## src/rtl/mac_pkg.sv

```systemverilog
// Shared types and default sizing for the multiply-accumulate consumer.
// Build option: define MAC_ACC_SATURATE_EN to clamp instead of wrap on overflow.
package mac_pkg;

    localparam int DEF_PROD_W  = 16;
    localparam int DEF_ACC_W   = 24;
    localparam int DEF_N_TERMS = 4;
    localparam int DEF_CNT_W   = 8;

    typedef enum logic [1:0] {
        S_IDLE  = 2'd0,
        S_ACCUM = 2'd1,
        S_HOLD  = 2'd2
    } state_t;

endpackage

```

## src/rtl/mac_accumulator_rise_edge_det.sv

```systemverilog
// Registers the multiplier done level and flags its rising edge, so a done
// held high for many cycles contributes exactly one product.
module rise_edge_det (
    input  logic clk,
    input  logic rst_n,
    input  logic d,
    output logic q_rise
);

    logic done_q;

    always_ff @(posedge clk or negedge rst_n) begin
        if (!rst_n) begin
            done_q <= 1'b0;
        end else begin
            done_q <= d;
        end
    end

    assign q_rise = d & ~done_q;

endmodule

```

## src/rtl/mac_accumulator.sv

```systemverilog
// Sums N_TERMS multiplier products into a wide accumulator and hands the result
// out over valid/ready. Define MAC_ACC_SATURATE_EN to clamp on overflow (default wraps).
module mac_accumulator
    import mac_pkg::*;
#(
    parameter int PROD_W  = DEF_PROD_W,
    parameter int ACC_W   = DEF_ACC_W,
    parameter int N_TERMS = DEF_N_TERMS,
    parameter int CNT_W   = DEF_CNT_W
) (
    input  logic              clk,
    input  logic              rst_n,
    input  logic              start,
    input  logic [PROD_W-1:0] prod,
    input  logic              prod_done,
    input  logic              out_ready,
    output logic [ACC_W-1:0]  acc,
    output logic              out_valid,
    output logic              overflow,
    output logic              busy,
    output logic [CNT_W-1:0]  terms
);

    logic             counted;
    state_t           state_reg;
    logic [ACC_W-1:0] acc_reg;
    logic [CNT_W-1:0] terms_reg;
    logic             overflow_reg;
    logic             out_valid_reg;
    logic             busy_reg;

    rise_edge_det u_done_edge (
        .clk    (clk),
        .rst_n  (rst_n),
        .d      (prod_done),
        .q_rise (counted)
    );

    // One extra bit on the adder exposes the carry out of the accumulator.
    logic [ACC_W:0]   sum_wide;
    logic             carry;
    logic [ACC_W-1:0] add_result;
    logic [CNT_W-1:0] terms_inc;
    logic             last_term;

    assign sum_wide  = {1'b0, acc_reg} + {{(ACC_W + 1 - PROD_W){1'b0}}, prod};
    assign carry     = sum_wide[ACC_W];
    assign terms_inc = terms_reg + CNT_W'(1);
    assign last_term = (terms_inc == CNT_W'(N_TERMS));

`ifdef MAC_ACC_SATURATE_EN
    // Once clamped, any further non-zero product carries again, so it stays clamped.
    assign add_result = carry ? {ACC_W{1'b1}} : sum_wide[ACC_W-1:0];
`else
    assign add_result = sum_wide[ACC_W-1:0];
`endif

    always_ff @(posedge clk or negedge rst_n) begin
        if (!rst_n) begin
            state_reg     <= S_IDLE;
            acc_reg       <= '0;
            terms_reg     <= '0;
            overflow_reg  <= 1'b0;
            out_valid_reg <= 1'b0;
            busy_reg      <= 1'b0;
        end else begin
            case (state_reg)
                S_IDLE: begin
                    if (start) begin
                        acc_reg      <= '0;
                        terms_reg    <= '0;
                        overflow_reg <= 1'b0;
                        busy_reg     <= 1'b1;
                        state_reg    <= S_ACCUM;
                    end
                end
                S_ACCUM: begin
                    // A restart takes priority and drops a coincident product.
                    if (start) begin
                        acc_reg      <= '0;
                        terms_reg    <= '0;
                        overflow_reg <= 1'b0;
                    end else if (counted) begin
                        acc_reg      <= add_result;
                        terms_reg    <= terms_inc;
                        overflow_reg <= overflow_reg | carry;
                        if (last_term) begin
                            busy_reg      <= 1'b0;
                            out_valid_reg <= 1'b1;
                            state_reg     <= S_HOLD;
                        end
                    end
                end
                S_HOLD: begin
                    if (out_ready) begin
                        out_valid_reg <= 1'b0;
                        state_reg     <= S_IDLE;
                    end
                end
                default: begin
                    out_valid_reg <= 1'b0;
                    busy_reg      <= 1'b0;
                    state_reg     <= S_IDLE;
                end
            endcase
        end
    end

    assign acc       = acc_reg;
    assign terms     = terms_reg;
    assign overflow  = overflow_reg;
    assign out_valid = out_valid_reg;
    assign busy      = busy_reg;

endmodule

```

## config.mk

```make
export PLATFORM = asap7
export DESIGN_NAME = mac_accumulator
export DESIGN_NICKNAME = d
export VERILOG_FILES = /design/src/rtl/mac_pkg.sv /design/src/rtl/mac_accumulator_rise_edge_det.sv /design/src/rtl/mac_accumulator.sv
export SDC_FILE = /design/constraint.sdc
export NUM_CORES = 1
export LEC_CHECK = 0
export BUFFER_PORTS_ARGS = -buffer_cell BUFx2_ASAP7_75t_R
export CAP_MARGIN = 20
export CORE_MARGIN = 1.2
export CORE_UTILIZATION = 45
export CORNER = TC
export DETAILED_ROUTE_END_ITERATION = 7
export PLACE_DENSITY = 0.68
export SYNTH_ARGS = -nofsm -noshare
export SYNTH_HDL_FRONTEND = slang
export SYNTH_SLANG_ARGS = --single-unit
```

## constraint.sdc

```tcl
# times in ps, capacitances in fF
create_clock -name clk -period 610 [get_ports clk]
set_clock_uncertainty 20 [all_clocks]
set_input_delay 152.5 -clock clk [delete_from_list [all_inputs] [get_ports clk]]
set_output_delay 152.5 -clock clk [all_outputs]
set_load 1 [all_outputs]
```

# Yosys cells after proc, flatten, opt, wreduce, memory -nomap -nowiden
# Cells that the tools add are included.
# totals
regBits	38
input_bits	21
output_inout_bits	35
word_cells	57
# op_classes
n_addsub	2
eq_ne	9
mux	28
bitwise_logic	5
n_reduce_logical	6
# ops
op	count
$mux 24	3
$pmux 24 s2	1
$add 24x16->25	1
$mux 8	3
$pmux 8 s2	1
$reduce_and 5->1	3
$mux 1	11
$mux 2	5
$ne 2x2->1 const B	5
$add 8x1->8 const B	1
$eq 8x3->1 const B	1
$pmux 1 s3	2
$pmux 2 s3	1
$ne 3x3->1 const B	1
$not 1->1	3
$reduce_and 3->1	1
$eq 2x1->1 const B	1
$eq 2x2->1 const B	1
$logic_not 2->1	1
$pmux 1 s2	1
$reduce_bool 2->1	1
$and 1x1->1	1
$or 1x1->1	1

# Longest topological paths before layout
# Gate-level depths: netlist of run 1.
# depth
depth_word	6
mapped_depth	9

# By module
# Synthesis of run 1 repeated with hierarchy kept, for this count alone.
# hier_totals
hier_cells	344
area_unflattened_um2	44.979
# modules_own_cells
mod	n_inst	cells_each	area_per_inst_um2
mac_accumulator	1	341	44.411
rise_edge_det	1	3	0.569

# Worst setup path before layout of run 1
# OpenSTA, ideal clock, no wires.
# synth_timing
kind	in2reg
startpoint	in prod[0]
endpoint	reg acc_reg[12] (netlist: acc[12])
arrival_time_ps	392.9
required_time_ps	562.6
setup_slack_ps	169.6
path_stages	8
n_path_buf	0
path_cell_list	OA211x2 > OA22x2 > OAI21x1 > AOI211x1 > OA211x2 > OA21x2 > OR3x1 > AOI22x1
# synth_via
elab_chain_len	4
# synth_lines
element	line	rtl
start: declaration	mac_accumulator.sv:14	input logic [PROD_W-1:0] prod,
$add 24x16->25	mac_accumulator.sv:46	assign sum_wide = {1'b0, acc_reg} + {{(ACC_W + 1 - PROD_W){1'b0}}, prod};
$mux 24	mac_accumulator.sv:83	end else if (counted) begin
$mux 24	mac_accumulator.sv:79	if (start) begin
$pmux 24 s2	mac_accumulator.sv:67	case (state_reg)
end signal: assignment	mac_accumulator.sv:84	acc_reg <= add_result;
end: declaration	mac_accumulator.sv:26	logic [ACC_W-1:0] acc_reg;
# No other way between the ends. The select of a mux whose other input is x is not followed.
# A chain may end at the register's enable or synchronous reset.

# Worst setup path in the final report of run 1
# Same ends and word-level chain as after synthesis.

==> out/results.ini, run 1 <==
[floorplanning]
floorplan.initialDensity_pct = 46.5
core-area_um2 = 91.3
top_level_ports = 56
num_rows = 35
die_w_um = 12.1
die_area_um2 = 147
fp.dieH_um = 12.1

[hold_path]
hold_class = register to register
holdPathStages = 1
min_from = acc[7]
whs_endpoint = acc[7]

[job]
max_cap_violations = 0

[setup_path]
crit_type = primary input to register
arrival_ps = 432
r2r_end = overflow
crit_path_frequent_cell = OA211x2
crit_required_ps = 625
slowest_delay_ps = 50
crit_chain = BUFx2, OA211x2, OA22x2, OAI21x1, AOI211x1, OA211x2, OA21x2, OR3x1, AOI22x1
rr_startpoint = state_reg[0]
r2r_setup_slack_ps = 204
critPathMaxFanout = 5
critPathLaunchType = primary input
cp_slowest_cell = OA211x2
r2r_cells = 9
end_kind = register

[detailed_routing]
m2_length_um = 323
drt_iter0_drc = 122
drt-vias-per-instance = 6.70
ant_nets = 0
num_vias = 3209
drtPass1Iterations = 4
wl_um = 840
wl_m3_um = 404
wl_per_cell_um = 1.75
dr_wl_m4_um = 76
drc_errors = 0

[clock_tree]
cts.clk_slew.worst_paths_ps = 37
clk_path_buf_depth = 2
clk_latency_ps = 57
post-cts-setup-buffers = 0
htreeDepth = 2
cts_tree = done
cts_made_buffers = 5
cts.hold.buffers_added = 0
post_cts_resized = 0
cts.sinks = 38
root_buffer = BUFx2

[cells_and_area]
insertedDiodeCount = 0
drive_gt1_share_pct = 41.6
largest_reg_flops = 24
final_common_cell = BUFx2
multiInputGateArea_um2 = 25.3
fin_util_pct = 55.1
area_delta_synth_final_pct = 18.3
fillCellCount = 535
layout.cells.non_filler = 479
nets = 429
final_cell_mix = BUFx2 (60), INVx1 (40), DFFASRHQNx1 (38), TIEHIx1 (38), AO21x1 (26)
register_area_um2 = 14.4

[synth]
ys_seq_area_share_pct = 33.9
ys_ff_latch = 38
syn_avg_cell_area_um2 = 0.135
ys_warn_count = 1
synth_area_um2 = 42.5
ys_types = 39
synthCells = 316

[timing]
tightest_slew_ps = 170
period_share_pct = 68.4
slew_headroom_pct = 46.9
fmax_mhz = 2400
rsz0062_at_grt = false
timing.setup.tns_ps = 0
fin_crit_ps = 417
hold_violations = 0
slew_viol_final = 0
setup_violations = 0

[grt]
grt_pass1_vias = 3101
use_m2_pct = 15.9
use_m3_pct = 14.2
gr-total-overflow = 0
grt.busiest_layer = M2
grt_pass1_wl_mm = 1.40
track_usage_pct = 7.11
grtUsagem4_pct = 2.14
grt_max_degree = 39

[status]
run_status = complete, no violations

[place]
place_hpwl_um = 648
dp_cells = 471
port_buffers = 55
gp_congestion = 0.558

[power]
power.density_nw_per_um2 = 4630
p_leak_nw = 37.8
ir_worst_vdd_v = 0.00110

==> power breakdown <==
| group | switching [mW] | internal [mW] |
|---|---|---|
| combinational | 0.0578 | 0.0624 |
| clock | 0.0281 | 0.0108 |
| sequential | 0.0114 | 0.0625 |
| total | 0.0973 | 0.136 |
==> synthesized netlist by cell type (all sizes together) <==
master     instances  share of area [%]
NOR3               2               0.75
BUF                8                1.4
AND3              14                2.9
AOI21              7                1.9
NAND2             12                2.5
OR5                3               0.82
OA222              1               0.41
NOR2               4               0.82
OR3               12                2.5
OA31               3                1.5
AO31               3                1.6
OAI22              1               0.34
AND5               2               0.55
AOI22              2               0.69
XOR2               3                1.1
OR2                8                1.6
OAI21             15                4.1
OA21              18                4.3
OA211              8                2.2
AND2              24                4.9
XNOR2             21                8.0
AO221              1               0.38
OA22               1               0.34
NAND3              5                1.9
AND4               2               0.48
AO22               4                1.2
AO32               3               0.82
MAJ               10                3.1
TIEHI              1               0.10
AO21              26                5.3
DFFASRHQN         38                 34
AOI211             3                1.2
OR4                4               0.96
INV               47                5.2
==> kinds of logic after synthesis <==
group           after synthesis  synth area share, %
xor+xnor                     24                 9.12
simple gates                 92                 20.7
fa+ha+maj                    10                 3.12
compound gates               96                 26.5
buf+inv                      55                 6.55
flops                        38                 33.9
other cells                   1                0.103
==> area by class of cell <==
class	instances	area share (%)
timing repair buffer	56	8.14
multi-input combinational	222	50.3
clock buffer	5	0.725
inverter	47	4.38
clock inverter	3	0.493
sequential	38	28.6
tie	38	3.30
tap	70	4.06
==> worst max-delay path, delay by kind of cell <==
| family | cells | cell delay (ps) |
|---|---|---|
| and+or+nand+nor | 1 | 31 |
| buffers and inverters | 1 | 20 |
| AOI/OAI and AO/OA | 7 | 227 |
==> routing by layer <==
metal  vias up  share of wire [%]
M1        1236                  -
M2        1756                 38
M7           -                  0
M3         178                 48
M6           0                  0
M5           0                4.3
M4          39                9.0
==> metrics by stage <==
stage	area, um2	power (mW)	worst slack, ps	hold slack, ps
global route	50.3	0.243	182	39.9
global placement	49.7	0.195	131	37.0
detailed placement	49.7	0.196	130	38.0
finish	50.3	0.233	193	35.5
CTS	50.3	0.235	194	35.4
floorplan	44.1	0.172	170	35.0
==> worst max path at each step <==
stage	cells past startpoint	endpoint	slack [ps]	from
after detailed placement	9	acc[14]	130	prod[0]
after CTS	8	overflow	194	start
final	9	acc[12]	193	prod[0]
after floorplan	8	acc[12]	170	prod[0]
after global routing	9	acc[23]	182	prod[0]
after global placement	9	acc[12]	131	prod[0]
No activity file was read; power rests on OpenSTA's default activity.
==> run 2, diff against run 1 <==
==> constraint.sdc (replaced) <==
# times in ps, capacitances in fF
create_clock -name clk -period 415 [get_ports clk]
set_clock_uncertainty 20 [all_clocks]
set_input_delay 103.75 -clock clk [delete_from_list [all_inputs] [get_ports clk]]
set_output_delay 103.75 -clock clk [all_outputs]
set_load 1 [all_outputs]
==> run 2 against run 1 <==
  * Die area is the same
  * Critical path depth is the same
  * Register-to-register slack lost 180 ps
  * First-iteration DRC count shrank 49%
  * Wire length grew 2.7%
  * Sequential share of layout area shrank 0.59 points
  * Critical path type is now register to register
  * Largest cell class unchanged
  * Largest power group unchanged
==> out/results.ini, run 2 (synthesis results as in run 1) <==
[place]
place_hpwl_um = 674
gp_congestion = 0.552
dp_cells = 483
port_buffers = 55

[detailed_routing]
drtPass1Iterations = 4
drc_errors = 0
num_vias = 3312
wl_m3_um = 436
wl_per_cell_um = 1.76
ant_nets = 0
drt-vias-per-instance = 6.75
dr_wl_m4_um = 72
routed.top_layer = M5
drt_iter0_drc = 62
wl_um = 863
m2_length_um = 321

[setup_path]
crit_buf_inv = 1
end_kind = register
cp_slowest_cell = DFFASRHQNx1
arrival_ps = 409
critPathMaxFanout = 6
critPathLaunchType = register
crit_family = compound AO/OA/AOI/OAI gates
crit_required_ps = 435
slowest_delay_ps = 81
crit_type = register to register
crit_chain = INVx3, OA211x2, OA31x2, OA31x2, AO21x1, AO221x2, OA21x2, AND5x1, OA21x2

[clock_tree]
clk_path_buf_depth = 2
cts.clk_slew.worst_paths_ps = 45
post-cts-setup-buffers = 0
cts.sinks = 38
post_cts_resized = 0
cts.hold.buffers_added = 0
root_buffer = BUFx2
cts_made_buffers = 5
clk_latency_ps = 58
htreeDepth = 2
cts_tree = done

[floorplanning]
core-area_um2 = 91.3
top_level_ports = 56
die_w_um = 12.1
floorplan.initialDensity_pct = 46.5
fp.dieH_um = 12.1
die_area_um2 = 147
num_rows = 35

[power]
power.density_nw_per_um2 = 6750
p_total_mw = 0.346
ir_worst_vdd_v = 0.00160
p_leak_nw = 39.3

[cells_and_area]
insertedDiodeCount = 0
area_delta_synth_final_pct = 20.8
drive_gt1_share_pct = 43.2
largest_reg_flops = 24
final_common_cell = BUFx2
layout.cells.non_filler = 491
nets = 441
fillCellCount = 530
final_cell_mix = BUFx2 (60), INVx1 (40), DFFASRHQNx1 (38), TIEHIx1 (38), AO21x1 (26)

[timing]
rsz0062_at_grt = false
hold_ws_ps = 23.4
setup_violations = 0
fin_crit_ps = 389
fmax_mhz = 2570
hold_violations = 0
tightest_slew_ps = 180
slew_headroom_pct = 43.7
timing.setup.tns_ps = 0
slew_viol_final = 0
period_share_pct = 93.8

[grt]
track_usage_pct = 7.17
grt_max_degree = 39
gr-total-overflow = 0
grt_pass1_vias = 3198
grt_pass1_wl_mm = 1.41

[hold_path]
hold_class = primary input to register

[status]
run_status = complete, no violations

[job]
max_cap_violations = 0

==> run 2: stage by stage <==
step / utilization [%] / setup slack, ps / cell area, um2
2_1_floorplan: - / 23.4 / 44.1
3_3_place_gp: 55.5 / 3.65 / 50.7
3_5_place_dp: 55.5 / 3.27 / 50.7
4_1_cts: 56.2 / 26.0 / 51.4
5_1_grt: 56.2 / 14.1 / 51.4
6_report: 56.2 / 25.9 / 51.4
==> run 2: final timing paths <==
kind / startpoint / to / slack (ps) / cells past startpoint
max: acc[8] / overflow / 26 / 9
min: prod_done / u_done_edge.done_q / 23 / 1
max reg2reg: acc[8] / overflow / 26 / 9
min reg2reg: out_valid / out_valid / 35 / 1
max in group asynchronous: rst_n / acc[8] / 278 / 1
min in group asynchronous: rst_n / acc[20] / 56 / 1
==> run 2: final cells by class <==
class | count | area, um2 | area share (%)
tie cells | 38 | 1.66 | 3.24
clock inverters | 3 | 0.248 | 0.483
repair buffers | 68 | 5.15 | 10.0
multi-input cells | 222 | 25.3 | 49.2
inverters | 47 | 2.20 | 4.29
clock buffers | 5 | 0.365 | 0.710
flip-flops and latches | 38 | 14.4 | 28.1
well taps | 70 | 2.04 | 3.98
==> run 2: report_power, final <==
group	leakage, nW	switching (mW)	internal (mW)
combinational	32.9	0.0857	0.0948
clock	0.622	0.0409	0.0159
sequential	5.80	0.0171	0.0919
==> run 2: routing by layer <==
layer	track usage (%)	up-vias
M1	-	1260
M2	15.1	1868
M3	15.5	150
M4	2.09	34
M5	2.10	0
M6	0	0
M7	0	-
==> run 3, diff against run 2 <==
--- a/config.mk
+++ b/config.mk
@@ -5,13 +5,15 @@
 export SDC_FILE = /design/constraint.sdc
 export NUM_CORES = 1
 export LEC_CHECK = 0
-export BUFFER_PORTS_ARGS = -buffer_cell BUFx2_ASAP7_75t_R
+export BUFFER_PORTS_ARGS = -buffer_cell BUFx4_ASAP7_75t_R
 export CAP_MARGIN = 20
+export CELL_PAD_IN_SITES_DETAIL_PLACEMENT = 0
+export CELL_PAD_IN_SITES_GLOBAL_PLACEMENT = 2
 export CORE_MARGIN = 1.2
-export CORE_UTILIZATION = 45
+export CORE_UTILIZATION = 38
 export CORNER = TC
 export DETAILED_ROUTE_END_ITERATION = 7
-export PLACE_DENSITY = 0.68
+export PLACE_DENSITY_LB_ADDON = 0.1
 export SYNTH_ARGS = -nofsm -noshare
 export SYNTH_HDL_FRONTEND = slang
 export SYNTH_SLANG_ARGS = --single-unit
==> run 3 against run 2 <==
  * Clock-buffer cell count is 2 higher
  * Die area grew 15%
  * Non-clock buffer count increased by 6
  * First-iteration DRC count increased by 6.5%
  * Flip-flop and latch count stayed put
  * Via count rose by 0.21%
  * Sequential power hardly changed
  * Clock power increased by 23%
  * Maximum frequency is 1.1% higher
  * Sequential share of layout area down 1.3 points
  * Combinational power grew 8%
  * Critical path type unchanged
  * Highest routed layer unchanged
==> out/results.ini, run 3 (synthesis results as in run 1) <==
[grt]
track_usage_pct = 6.60
grt_pass1_wl_mm = 1.42
grt_pass1_vias = 3038
gr-total-overflow = 0
grt_max_degree = 39

[cells_and_area]
area_delta_synth_final_pct = 26.7
final_common_cell = BUFx4
insertedDiodeCount = 0
drive_gt1_share_pct = 44.0
nets = 447
final_cell_mix = BUFx4 (55), INVx1 (40), DFFASRHQNx1 (38), TIEHIx1 (38), AO21x1 (26)
largest_reg_flops = 24

[place]
place_hpwl_um = 691
preCtsSetupSlack_ps = 4.59
port_buffers = 55
gp_congestion = 0.549

[setup_path]
crit_type = register to register
crit_family = compound AO/OA/AOI/OAI gates
crit_chain = INVx3, OA211x2, OA31x2, OA31x2, AO21x1, AO221x2, OA21x2, AND5x1, OA21x2
end_kind = register
slowest_delay_ps = 80
arrival_ps = 406
cp_slowest_cell = DFFASRHQNx1
critPathMaxFanout = 6
crit_required_ps = 436
r2r_setup_slack_ps = 30
critPathLaunchType = register
crit_buf_inv = 1

[timing]
slew_viol_final = 0
setup_ws_ps = 30.2
setup_violations = 0
hold_violations = 0
fin_crit_ps = 385
rsz0062_at_grt = false
period_share_pct = 92.7
tightest_slew_ps = 104
timing.setup.tns_ps = 0
fmax_mhz = 2600
slew_headroom_pct = 67.6

[floorplanning]
floorplan.initialDensity_pct = 39.4
die_area_um2 = 168
core-area_um2 = 108
fp.dieH_um = 13.0
num_rows = 38
die_w_um = 13.0
top_level_ports = 56

[clock_tree]
cts.sinks = 38
cts_made_buffers = 5
clk_path_buf_depth = 2
root_buffer = BUFx2
clk_latency_ps = 56
cts.hold.buffers_added = 0
htreeDepth = 2
cts.clk_slew.worst_paths_ps = 40
cts_tree = done
post_cts_resized = 0
post-cts-setup-buffers = 0

[status]
run_status = complete, no violations

[detailed_routing]
drc_errors = 0
num_vias = 3319
ant_nets = 0
drt_iter0_drc = 66
wl_per_cell_um = 1.81
drt-vias-per-instance = 6.60
wl_um = 911
drtPass1Iterations = 3

[power]
power.density_nw_per_um2 = 6950
ir_worst_vdd_v = 0.00227
p_leak_nw = 44.7
p_total_mw = 0.374

[hold_path]
hold_class = primary input to asynchronous set/reset pin

[job]
max_cap_violations = 0

==> run 3: stage by stage <==
| stage | hold WS [ps] | std cells | cell area (um2) | util [%] |
|---|---|---|---|---|
| 2_1_floorplan | 35.0 | 353 | 44.1 | - |
| 3_3_place_gp | 37.1 | 495 | 53.0 | 49.1 |
| 3_5_place_dp | 37.3 | 495 | 53.0 | 49.1 |
| 4_1_cts | 31.8 | 503 | 53.9 | 49.9 |
| 5_1_grt | 29.3 | 503 | 53.9 | 49.9 |
| 6_report | 34.1 | 503 | 53.9 | 49.9 |
==> run 3: layer usage <==
layer  track usage [%]  vias up  wire length (um)  part of all wire [%]
M1                   -     1273                 -                     -
M2                14.7     1865               370                    41
M3                13.1      145               436                    48
M4                2.29       36                70                   7.7
M5                2.14        0                35                   3.8
M6                   0        0                 0                     0
M7                   0        -                 0                     0
==> run 3: path summary, 6_finish.rpt <==
| path | startpoint | endpoint | cells after the start |
|---|---|---|---|
| setup / recovery | acc[8] | overflow | 9 |
| hold / removal | rst_n | acc[11] | 1 |
| setup reg to reg | acc[8] | overflow | 9 |
| hold reg to reg | out_valid | out_valid | 1 |
| max in group asynchronous | rst_n | acc[2] | 1 |
| min in group clk | out_valid | out_valid | 1 |
==> run 3: layout make-up <==
type | instances | area, um2
sequential | 38 | 14.4
multi-input combinational | 222 | 25.3
fill | 611 | 54.2
tie | 38 | 1.66
clock buffer | 7 | 0.744
inverter | 47 | 2.20
clock inverter | 1 | 0.0875
timing repair buffer | 74 | 7.28
tap | 76 | 2.22
==> run 3: power breakdown <==
group	internal, mW	leakage [nW]	switching (mW)
combinational	0.108	37.9	0.0870
clock	0.0315	0.989	0.0385
sequential	0.0920	5.80	0.0167
total	0.232	44.7	0.142
